[src/rtl/pcie_fifo_burst_pkg.sv]
// Shared types and constants for the pcie_fifo burst reader and its helpers.
package pcie_fifo_burst_pkg;

  typedef enum logic [1:0] {
    IDLE  = 2'd0,
    ARM   = 2'd1,
    READ  = 2'd2,
    DRAIN = 2'd3
  } state_t;

  localparam int DEF_DATA_WIDTH = 128;
  localparam int DEF_BURST_LEN  = 16;
  localparam int BYTES_PER_BEAT = DEF_DATA_WIDTH / 8;
  localparam int BURST_STRIDE   = DEF_BURST_LEN * BYTES_PER_BEAT;

  // Byte distance between consecutive burst start addresses.
  function automatic int burst_stride_bytes(input int burst_len, input int data_width);
    return burst_len * (data_width / 8);
  endfunction

endpackage

[src/rtl/pcie_skid_buf2.sv]
// Two-entry FIFO used as a skid buffer behind a read port with one cycle of latency.
module pcie_skid_buf2 #(
  parameter int WIDTH = 128
) (
  input  logic             clk,
  input  logic             rst_n,
  input  logic             i_push,
  input  logic [WIDTH-1:0] i_data,
  input  logic             i_pop,
  output logic             o_valid,
  output logic [WIDTH-1:0] o_data,
  output logic [1:0]       o_occ
);

  logic [WIDTH-1:0] r_mem0;
  logic [WIDTH-1:0] r_mem1;
  logic             r_rd_ptr;
  logic             r_wr_ptr;
  logic [1:0]       r_occ;
  logic             w_pop;
  logic             w_push;

  assign w_pop  = i_pop && (r_occ != 2'd0);
  // A push into a full buffer is dropped; the caller's credit scheme prevents it.
  assign w_push = i_push && ((r_occ != 2'd2) || w_pop);

  always_ff @(posedge clk or negedge rst_n) begin
    if (!rst_n) begin
      r_rd_ptr <= 1'b0;
      r_wr_ptr <= 1'b0;
      r_occ    <= 2'd0;
    end else begin
      if (w_push) r_wr_ptr <= ~r_wr_ptr;
      if (w_pop)  r_rd_ptr <= ~r_rd_ptr;
      r_occ <= r_occ + {1'b0, w_push} - {1'b0, w_pop};
    end
  end

  always_ff @(posedge clk or negedge rst_n) begin
    if (!rst_n) begin
      r_mem0 <= '0;
      r_mem1 <= '0;
    end else if (w_push) begin
      if (r_wr_ptr) r_mem1 <= i_data;
      else          r_mem0 <= i_data;
    end
  end

  assign o_valid = (r_occ != 2'd0);
  assign o_data  = r_rd_ptr ? r_mem1 : r_mem0;
  assign o_occ   = r_occ;

endmodule

[src/rtl/pcie_fifo_burst_reader.sv]
// Drains pcie_fifo in fixed-length framed bursts toward the DMA write engine.
// Optional PCIE_BURST_READER_UNDERRUN_CHK_EN adds a sticky underrun_err output.
module pcie_fifo_burst_reader
  import pcie_fifo_burst_pkg::*;
#(
  parameter int                    DATA_WIDTH   = 128,
  parameter int                    LEVEL_WIDTH  = 11,
  parameter int                    BURST_LEN    = 16,
  parameter int                    ADDR_WIDTH   = 32,
  parameter logic [ADDR_WIDTH-1:0] BASE_ADDR    = '0,
  parameter int                    FRAME_BURSTS = 4800
) (
  input  logic                   clk,
  input  logic                   rst_n,
  input  logic                   enable,
  output logic                   fifo_rd_en,
  input  logic [DATA_WIDTH-1:0]  fifo_rd_data,
  input  logic                   fifo_rd_empty,
  input  logic [LEVEL_WIDTH-1:0] fifo_rd_water_level,
  output logic                   m_valid,
  input  logic                   m_ready,
  output logic [DATA_WIDTH-1:0]  m_data,
  output logic                   m_sop,
  output logic                   m_eop,
  output logic [ADDR_WIDTH-1:0]  m_addr,
  output logic                   burst_done,
  output logic                   frame_done
`ifdef PCIE_BURST_READER_UNDERRUN_CHK_EN
  ,
  output logic                   underrun_err
`endif
);

  localparam int CNT_W = $clog2(BURST_LEN) + 1;
  localparam int FRM_W = $clog2(FRAME_BURSTS + 1);
  localparam logic [ADDR_WIDTH-1:0]  STRIDE     = ADDR_WIDTH'(burst_stride_bytes(BURST_LEN, DATA_WIDTH));
  localparam logic [CNT_W-1:0]       LAST_BEAT  = CNT_W'(BURST_LEN - 1);
  localparam logic [FRM_W-1:0]       LAST_BURST = FRM_W'(FRAME_BURSTS - 1);
  localparam logic [LEVEL_WIDTH-1:0] BURST_LVL  = LEVEL_WIDTH'(BURST_LEN);

  state_t                  r_state;
  state_t                  w_state_nxt;
  logic                    r_inflight;
  logic [CNT_W-1:0]        r_rd_cnt;
  logic [CNT_W-1:0]        r_beat_cnt;
  logic [FRM_W-1:0]        r_burst_cnt;
  logic [ADDR_WIDTH-1:0]   r_addr;
  logic                    w_rd_req;
  logic                    w_rd_en;
  logic                    w_valid;
  logic [DATA_WIDTH-1:0]   w_data;
  logic [1:0]              w_occ;
  logic                    w_pop;
  logic                    w_eop_acc;
  logic                    w_frame_last;
  logic [2:0]              w_credit;

  assign w_pop        = w_valid && m_ready;
  assign w_eop_acc    = w_pop && (r_beat_cnt == LAST_BEAT);
  assign w_frame_last = (r_burst_cnt == LAST_BURST);
  // Entries held plus the read still in flight must leave room after this cycle's pop.
  assign w_credit     = {1'b0, w_occ} + {2'b0, r_inflight};

  always_comb begin
    w_state_nxt = r_state;
    w_rd_req    = 1'b0;
    w_rd_en     = 1'b0;
    case (r_state)
      IDLE: begin
        if (enable) w_state_nxt = ARM;
      end
      ARM: begin
        if ((fifo_rd_water_level >= BURST_LVL) && !fifo_rd_empty) w_state_nxt = READ;
      end
      READ: begin
        w_rd_req = (w_credit < (3'd2 + {2'b0, w_pop}));
        w_rd_en  = w_rd_req && !fifo_rd_empty;
        if (w_rd_en && (r_rd_cnt == LAST_BEAT)) w_state_nxt = DRAIN;
      end
      DRAIN: begin
        if (w_eop_acc) w_state_nxt = enable ? ARM : IDLE;
      end
      default: w_state_nxt = IDLE;
    endcase
  end

  always_ff @(posedge clk or negedge rst_n) begin
    if (!rst_n) begin
      r_state    <= IDLE;
      r_inflight <= 1'b0;
      r_rd_cnt   <= '0;
    end else begin
      r_state    <= w_state_nxt;
      r_inflight <= w_rd_en;
      if (r_state == ARM)  r_rd_cnt <= '0;
      else if (w_rd_en)    r_rd_cnt <= r_rd_cnt + CNT_W'(1);
    end
  end

  always_ff @(posedge clk or negedge rst_n) begin
    if (!rst_n) begin
      r_beat_cnt  <= '0;
      r_burst_cnt <= '0;
      r_addr      <= BASE_ADDR;
    end else if (w_pop) begin
      if (w_eop_acc) begin
        r_beat_cnt <= '0;
        if (w_frame_last) begin
          r_burst_cnt <= '0;
          r_addr      <= BASE_ADDR;
        end else begin
          r_burst_cnt <= r_burst_cnt + FRM_W'(1);
          r_addr      <= r_addr + STRIDE;
        end
      end else begin
        r_beat_cnt <= r_beat_cnt + CNT_W'(1);
      end
    end
  end

  pcie_skid_buf2 #(
    .WIDTH (DATA_WIDTH)
  ) u_skid (
    .clk     (clk),
    .rst_n   (rst_n),
    .i_push  (r_inflight),
    .i_data  (fifo_rd_data),
    .i_pop   (w_pop),
    .o_valid (w_valid),
    .o_data  (w_data),
    .o_occ   (w_occ)
  );

  assign fifo_rd_en = w_rd_en;
  assign m_valid    = w_valid;
  assign m_data     = w_data;
  assign m_sop      = w_valid && (r_beat_cnt == '0);
  assign m_eop      = w_valid && (r_beat_cnt == LAST_BEAT);
  assign m_addr     = r_addr;
  assign burst_done = w_eop_acc;
  assign frame_done = w_eop_acc && w_frame_last;

`ifdef PCIE_BURST_READER_UNDERRUN_CHK_EN
  logic r_underrun;
  logic w_ovf;

  assign w_ovf = r_inflight && (w_occ == 2'd2) && !w_pop;

  always_ff @(posedge clk or negedge rst_n) begin
    if (!rst_n)                                   r_underrun <= 1'b0;
    else if ((w_rd_req && fifo_rd_empty) || w_ovf) r_underrun <= 1'b1;
  end

  assign underrun_err = r_underrun;
`endif

endmodule

[config.mk]
export PLATFORM = asap7
export DESIGN_NAME = pcie_fifo_burst_reader
export DESIGN_NICKNAME = d
export VERILOG_FILES = /design/src/rtl/pcie_fifo_burst_pkg.sv /design/src/rtl/pcie_skid_buf2.sv /design/src/rtl/pcie_fifo_burst_reader.sv
export SDC_FILE = /design/constraint.sdc
export NUM_CORES = 1
export LEC_CHECK = 0
export BUFFER_PORTS_ARGS = -buffer_cell BUFx4_ASAP7_75t_R
export CAP_MARGIN = 20
export CORE_MARGIN = 1.5
export CORE_UTILIZATION = 40
export CORNER = TC
export DETAILED_ROUTE_END_ITERATION = 10
export GPL_ROUTABILITY_DRIVEN = 0
export MAX_ROUTING_LAYER = M5
export PLACE_DENSITY_LB_ADDON = 0.1
export REMOVE_ABC_BUFFERS = 1
export SLEW_MARGIN = 30
export SYNTH_ARGS = -nofsm -noshare
export SYNTH_HDL_FRONTEND = slang
export SYNTH_SLANG_ARGS = --single-unit
[constraint.sdc]
# times in ps, capacitances in fF
create_clock -name clk -period 350 [get_ports clk]
set_input_delay 70 -clock clk [delete_from_list [all_inputs] [get_ports clk]]
set_output_delay 70 -clock clk [all_outputs]
set_load 0.5 [all_outputs]
# Word-level counts from Yosys, hierarchy flattened
# Cells that the tools add are included.
# classes
n_addsub	8
multipliers	0
n_div	0
magnitude_cmp	2
eq_ne	11
n_shift	0
muxes	13
bitwise	2
reduce_logical	20
# op_table
cell	count
$mux 128	1
$add 32x9->32 const B	1
$mux 32	1
$mux 5	3
$add 13x1->13 const B	1
$eq 13x13->1 const B	1
$mux 13	1
$ge 11x5->1 const B	1
$add 5x1->5 const B	2
$eq 5x4->1 const B	2
$logic_and 1x1->1	10
$ne 2x2->1 const B	5
$mux 2	4
$pmux 2 s4	1
$reduce_and 2->1	3
$logic_not 5->1	1
$eq 2x2->1 const B	2
$reduce_and 4->1	1
$reduce_bool 2->1	2
$add 2x1->3	1
$add 2x1->3 const A	1
$lt 3x3->1	1
$add 2x1->2	1
$eq 2x1->1 const B	1
6 further kinds	8
# word_totals
register_bits	318
latchBits	0
mem_bits_rw	0
rom_bits	0
in_bits	144
out_inout_bits	166
word_cells	67
mem_count	0

# Longest topological paths before layout
# Gate-level depths: netlist of run 1.
# depth
ltp_word	8
depth_mapped	7
mapped_depth_nobuf	5

# Hierarchy
# Synthesis of run 1 repeated with hierarchy kept, for this count alone.
# hier_totals
cells_unflattened	1564
hier_area_um2	229.679
# by_module_without_submodules
module	n_inst	cells_per_inst	area_per_inst_um2	seq_area_each_um2
pcie_skid_buf2	1	1281	188.111	98.561
pcie_fifo_burst_reader	1	283	41.568	18.954

# Least setup slack after synthesis of run 1
# Ideal clock, no wire load.
# synth_path
kind	register -> output
start	reg r_beat_cnt[1]
end	out frame_done
arrival_ps	276.7
required_ps	280.0
setup_slack_ps	3.3
stages_incl_launch_ff	7
path_cell_list	DFFASRHQNx1 OR4x1 OR3x2 OR2x2 OR3x2 BUFx6f INVx2
# synth_between
elab_chain_cells	3
# synth_lines
element	line_no	text
from (decl)	pcie_fifo_burst_reader.sv:45	logic [CNT_W-1:0] r_beat_cnt;
from (signal assigned)	pcie_fifo_burst_reader.sv:116	r_beat_cnt <= r_beat_cnt + CNT_W'(1);
$eq 5x4->1	pcie_fifo_burst_reader.sv:59	assign w_eop_acc = w_pop && (r_beat_cnt == LAST_BEAT);
$logic_and 1x1->1	pcie_fifo_burst_reader.sv:59	
$logic_and 1x1->1	pcie_fifo_burst_reader.sv:141	assign frame_done = w_eop_acc && w_frame_last;
to (decl)	pcie_fifo_burst_reader.sv:27	output logic frame_done
# Every way passes these cells.

# Final worst setup path of run 1
# layout_path
start	reg r_beat_cnt[2]
end	out frame_done
# The elaborated chain is that of the path after synthesis.

==> flow_summary.yaml, run 1 <==
run_status:
  status: "finished with violations"
  violations: "setup timing"
worst_setup_path:
  cp_data_required_time_ps: 280
  rrSetupSlack_ps: -6
  path_max_fanout: 3
  critical_path_class: "reg2out"
  cp-endpoint: "frame_done"
  end_kind: "output port"
  r2r-end: "u_skid.r_mem0[8]"
  reg2regPathDepth: 7
  start_kind: "flop"
  cp-startpoint: "r_beat_cnt[2]"
  r2r_start: "u_skid.o_occ[0]"
  cp.arrival_ps: 330
yosys:
  synth.top_cell.area_share_pct: 52.3
  syn_inst: 1548
  syn_avg_cell_area_sq_um: 0.145
  synth_seq_cells: 310
  ys_seq_area_share_pct: 52.3
  netlist.top_cell.by_area: "DFFASRHQNx1"
  ys_types: 31
  synth_area_leaders: "DFFASRHQNx1 (52%), OA21x2 (12%), AO21x1 (10%), NAND2x1 (5.5%), NOR2x1 (5.1%)"
  synth.cell_area_sq_um: 225
  yosysWarnings: 1
sta:
  report.final.slew_viol_count: 0
  tns_ps: -2052
  setup_viol: 119
  fmax_ghz: 2.50
  slew_headroom_pct: 19.9
  hold_viol: 0
  worst_slew_pin_slew_ps: 256
  layout_setup_ws_ps: -50.5
  rsz0062_at_grt: "yes"
  finalClockSkew_ps: 9.03
  period_minus_slack_ps: 400
  fin_crit_sh_pct: 114
grt:
  grt.total_usage_pct: 12.2
  grt_max_degree: 119
  grt_pass1_wl_microns: 8580
  overflow: 0
  grt_pass1_vias: 14900
run:
  drv_cap: 0
cts:
  cts_tree: "done"
  path_clk_slew_ps: 19
  htreeDepth: 1
  clock_path_buffers: 3
  clockRootBuffer: "BUFx8"
  cts.sink_count: 310
  cts_buffers: 19
  clk-insertion-delay-late_ps: 91
cells_and_area:
  final_cells: 2360
  final_nets: 2319
  area_delta_synth_final_pct: 35.1
  fin_area_sq_um: 304
  antennaDiodeCount: 0
  drive_gt1_share_pct: 40.0
  final_cell_mix: "DFFASRHQNx1 (310), TIEHIx1 (310), AO21x1 (264)"
detailed_routing:
  drt_drc_violations_left: 0
  avgViaCountPerCell: 6.93
  drt_iter0_markers: 382
  post_drt_wl_per_cell_microns: 2.42
  antenna_left: 0
  num_vias: 16400
  dr.pass1.iters: 4
  totalWireLength_microns: 5700
power:
  p_leak_nw: 251
  p_per_area_nw_per_um2: 19400
  ir_drop_uv: 5730
  total_power_mw: 5.90
floorplan:
  die_area_sq_um: 713
  core_sq_um: 556
  initial_core_util_pct: 40.5
  row_count: 87
  fp.dieH_microns: 26.7
  ios: 310
  chipWidth_microns: 26.7
hold_path:
  hold_class: "in2reg"
place:
  io_buffers: 297
  dpl_worst_slack_ps: 5.49
  numPlacedInstances: 2267
  dpl.hpwl_microns: 3570
  dpl_cell_area_sq_um: 271
==> worst max-delay path, cell delays in order (launching register included) <==
cell	delay, ps
DFFASRHQNx1	62
OR4x1	44
OR3x2	39
OR2x2	26
OR3x2	40
INVx2	11
BUFx6f	15
==> where the power goes <==
part           total, mW  switching, mW  leakage, nW  internal [mW]
registers           1.87          0.264         57.1           1.61
clock network      0.787          0.381         11.0          0.406
logic               3.24           1.19          183           2.05
total               5.90           1.84          251           4.06
==> layout make-up <==
class                   count  area, sq um
multi-input cells         950         96.9
repair buffers            403         55.2
fillers                  2883          252
clock buffers              26         6.66
clock inverters             6        0.802
well taps                 174         5.07
tie cells                 318         13.9
flip-flops and latches    310          118
inverters                 173         7.67
==> per-layer routing <==
layer / GRT usage [%] / wire length [microns]
M7: - / 0
M6: - / 0
M5: 2.67 / 258
M4: 2.47 / 557
M3: 18.1 / 2630
M2: 22.9 / 2260
==> worst min-delay path by stage <==
stage | start | end | slack (ps) | cells past startpoint
floorplan | rst_n | m_addr[10] | 49 | 0
global placement | r_burst_cnt[5] | r_burst_cnt[5] | 57 | 1
detailed placement | r_burst_cnt[5] | r_burst_cnt[5] | 58 | 1
CTS | fifo_rd_data[109] | u_skid.r_mem0[109] | 0.3 | 2
global route | fifo_rd_data[76] | u_skid.r_mem0[76] | 0.03 | 2
finish | fifo_rd_data[109] | u_skid.r_mem0[109] | 5 | 2
==> repair_timing <==
item,CTS,global route
resized for setup,375,137
setup buffers,24,5
pin swaps,74,55
cloned,27,6
hold buffers,2,2
endpoints found under the hold margin,56,7
endpoints found under the setup margin,131,150
==> logic make-up (layout without fill, tap and decap cells) <==
logic type	count (synthesis)	count (layout)	share of synthesized area (%)
DFF	310	310	52.3
xor gates and xnor gates	29	29	2.07
other	2	318	0.0389
adders and majority gates	1	1	0.0584
and+or+nand+nor	380	380	15.5
buffers and inverters	286	608	7.11
AOI/OAI and AO/OA	540	540	23.0
==> sequential cells by signal (all words and copies together) (netlist names) <==
signal / cells
r_rd_cnt: 5
r_beat_cnt: 5
u_skid.r_wr_ptr: 1
r_inflight: 1
m_addr: 24
u_skid.r_mem1: 128
r_burst_cnt: 13
u_skid.o_occ: 2
r_state: 2
u_skid.r_rd_ptr: 1
u_skid.r_mem0: 128
==> synth_stat cells <==
cell type,number
OR5x1,10
OAI21x1,6
OA21x2,261
OA22x2,1
AND3x1,11
TIEHIx1,1
BUFx2,110
OR4x1,17
OA31x2,1
MAJx2,1
DFFASRHQNx1,310
OR3x1,25
AO21x1,264
AOI21x1,2
XOR2x2,11
BUFx6f,2
AND3x2,5
AND2x4,15
BUFx3,1
TIELOx1,1
OA211x2,4
OR2x2,12
AND2x2,7
NAND2x1,142
OR3x2,2
OAI22x1,1
NOR2x1,132
INVx2,1
XNOR2x2,18
AND4x1,2
INVx1,172
==> through the flow <==
step / hold WS (ps) / utilization, %
6_report: 4.69 / 54.7
4_1_cts: 0.281 / 53.8
2_1_floorplan: 48.8 / -
5_1_grt: 0.0338 / 54.7
3_5_place_dp: 58.3 / 48.8
3_3_place_gp: 57.5 / 48.8
Note: power is estimated with default switching activity, not from simulation.
==> inputs of run 2 (changes only) <==
Settings changed: PLACE_DENSITY from default to 0.75, PLACE_DENSITY_LB_ADDON 0.1 to default, TNS_END_PERCENT from default to 1.
==> flow_summary.yaml, run 2 (same netlist as run 1, synthesis figures left out) <==
power:
  p_leak_nw: 220
  clockPowerShare_pct: 15.6
  power.internal_mw: 3.54
  switching_share_pct: 30.4
  share_seq_of_total_power_pct: 36.1
  ir_drop_uv: 5180
  p_comb_share_pct: 48.3
  p_per_area_nw_per_um2: 17900
  power_switching_mw: 1.54
  total_power_mw: 5.08
sta:
  slew_headroom_pct: 48.9
  fmax_ghz: 2.50
  period_minus_slack_ps: 401
  hold_ws_ps: 6.49
  fin_crit_sh_pct: 114
  worst_slew_pin_slew_ps: 164
  rsz0062_at_grt: "yes"
  hold_viol: 0
  layout_setup_ws_ps: -50.7
  setup_viol: 125
  tns_ps: -2458
  report.final.slew_viol_count: 0
  finalClockSkew_ps: 10.4
floorplan:
  die_area_sq_um: 713
  row_count: 87
  initial_core_util_pct: 40.5
  chipWidth_microns: 26.7
  core_sq_um: 556
  ios: 310
  fp.dieH_microns: 26.7
worst_setup_path:
  path_max_fanout: 2
  cp_data_required_time_ps: 280
  cp_cell_sequence: "OR4x1 -> OR3x2 -> OR2x2 -> OR3x2 -> INVx2 -> BUFx6f"
  path_buf_inv: 2
  cp.arrival_ps: 331
  start_kind: "flop"
  critPathSlowestCell: "DFFASRHQNx1"
  critical_path_class: "reg2out"
  max_stage_delay_ps: 62
  path_common_cell: "OR3x2"
  path_delay_family: "simple AND/OR/NAND/NOR gates"
  end_kind: "output port"
cts:
  cts_buffers: 19
  cts_tree: "done"
  clockRootBuffer: "BUFx8"
  htreeDepth: 1
  clock_path_buffers: 3
  clk-insertion-delay-late_ps: 93
  path_clk_slew_ps: 17
  cts.sink_count: 310
grt:
  grt_pass1_wl_microns: 8200
  grt.total_usage_pct: 11.4
  grt_max_degree: 103
  grt_pass1_vias: 15200
  overflow: 0
cells_and_area:
  antennaDiodeCount: 0
  seq_area_sq_um: 118
  area_delta_synth_final_pct: 26.2
  final_util_pct: 51.1
  final_cell_mix: "DFFASRHQNx1 (310), TIEHIx1 (310), BUFx4 (290)"
  drive_gt1_share_pct: 35.1
  fillers: 2660
  multi_input_area_sq_um: 91.6
  final_nets: 2294
  fin_area_sq_um: 284
  final_cells: 2336
run_status:
  violations: "setup timing"
  status: "finished with violations"
detailed_routing:
  num_vias: 16100
  wl_m4_microns: 678
  drt_iter0_markers: 443
  avgViaCountPerCell: 6.88
  highest_layer: "M5"
  dr.pass1.iters: 4
  antenna_left: 0
  wl_m2_microns: 1930
  totalWireLength_microns: 5260
  post_drt_wl_per_cell_microns: 2.25
  drt_drc_violations_left: 0
  wl_m3_microns: 2480
run:
  drv_cap: 0
place:
  io_buffers: 297
  dpl_cell_area_sq_um: 273
  dpl_worst_slack_ps: 10.4
  numPlacedInstances: 2285
  dpl.hpwl_microns: 3720
hold_path:
  hold_class: "in2reg"
## run 2: cell types whose count changed in the layout (fill, tap and decap cells not counted), sizes merged
cell	change
INV	-1
CKINVDC	-1
BUF	-22
## run 2: final cells by class
| type | count | share of cell area, % |
|---|---|---|
| inverter | 173 | 2.70 |
| clock buffer | 29 | 2.46 |
| multi-input combinational | 950 | 32.3 |
| clock inverter | 4 | 0.170 |
| sequential | 310 | 41.4 |
| tie | 318 | 4.90 |
| timing repair buffer | 378 | 14.3 |
| tap | 174 | 1.79 |
## run 2: worst reg2reg max path, stage delays in order, from the launching register on
cell         delay, ps
DFFASRHQNx1         62
OR4x1               46
OR3x2               39
OR2x2               27
OR3x2               39
BUFx3               21
BUFx4f              34
OA211x2             63
## run 2: worst paths after layout
kind	startpoint	end	slack, ps	cells after the start
worst max-delay path	r_beat_cnt[0]	frame_done	-51	6
worst min-delay path	fifo_rd_data[106]	u_skid.r_mem0[106]	6	2
worst max register to register	r_beat_cnt[0]	m_addr[25]	12	7
worst min register to register	r_burst_cnt[5]	r_burst_cnt[5]	59	1
max in group asynchronous	rst_n	u_skid.r_mem1[96]	201	4
min in group asynchronous	rst_n	u_skid.r_mem0[48]	18	3
## run 2: per-layer routing
metal | global-route usage [%] | vias to the layer above
M1 | - | 5911
M7 | - | -
M5 | 1.73 | 0
M2 | 20.9 | 8873
M4 | 3.09 | 171
M3 | 17.2 | 1118
M6 | - | 0
## run 2: power groups by stage
stage / clock network [mW] / registers [mW] / logic, mW
2_1_floorplan: 0 / 1.88 / 1.29
3_3_place_gp: 0 / 1.85 / 2.36
3_5_place_dp: 0 / 1.86 / 2.38
4_1_cts: 0.805 / 1.83 / 2.44
5_1_grt: 0.838 / 1.85 / 2.58
6_report: 0.793 / 1.83 / 2.45
## run 2: timing repair
| action | in CTS | in global routing |
|---|---|---|
| hold endpoints to repair | 50 | 8 |
| hold buffers | 3 | 8 |
| gates resized for setup | 30 | 16 |
| setup buffers | 6 | 0 |
| pin swaps | 7 | 3 |
| setup endpoints to repair | 126 | 131 |
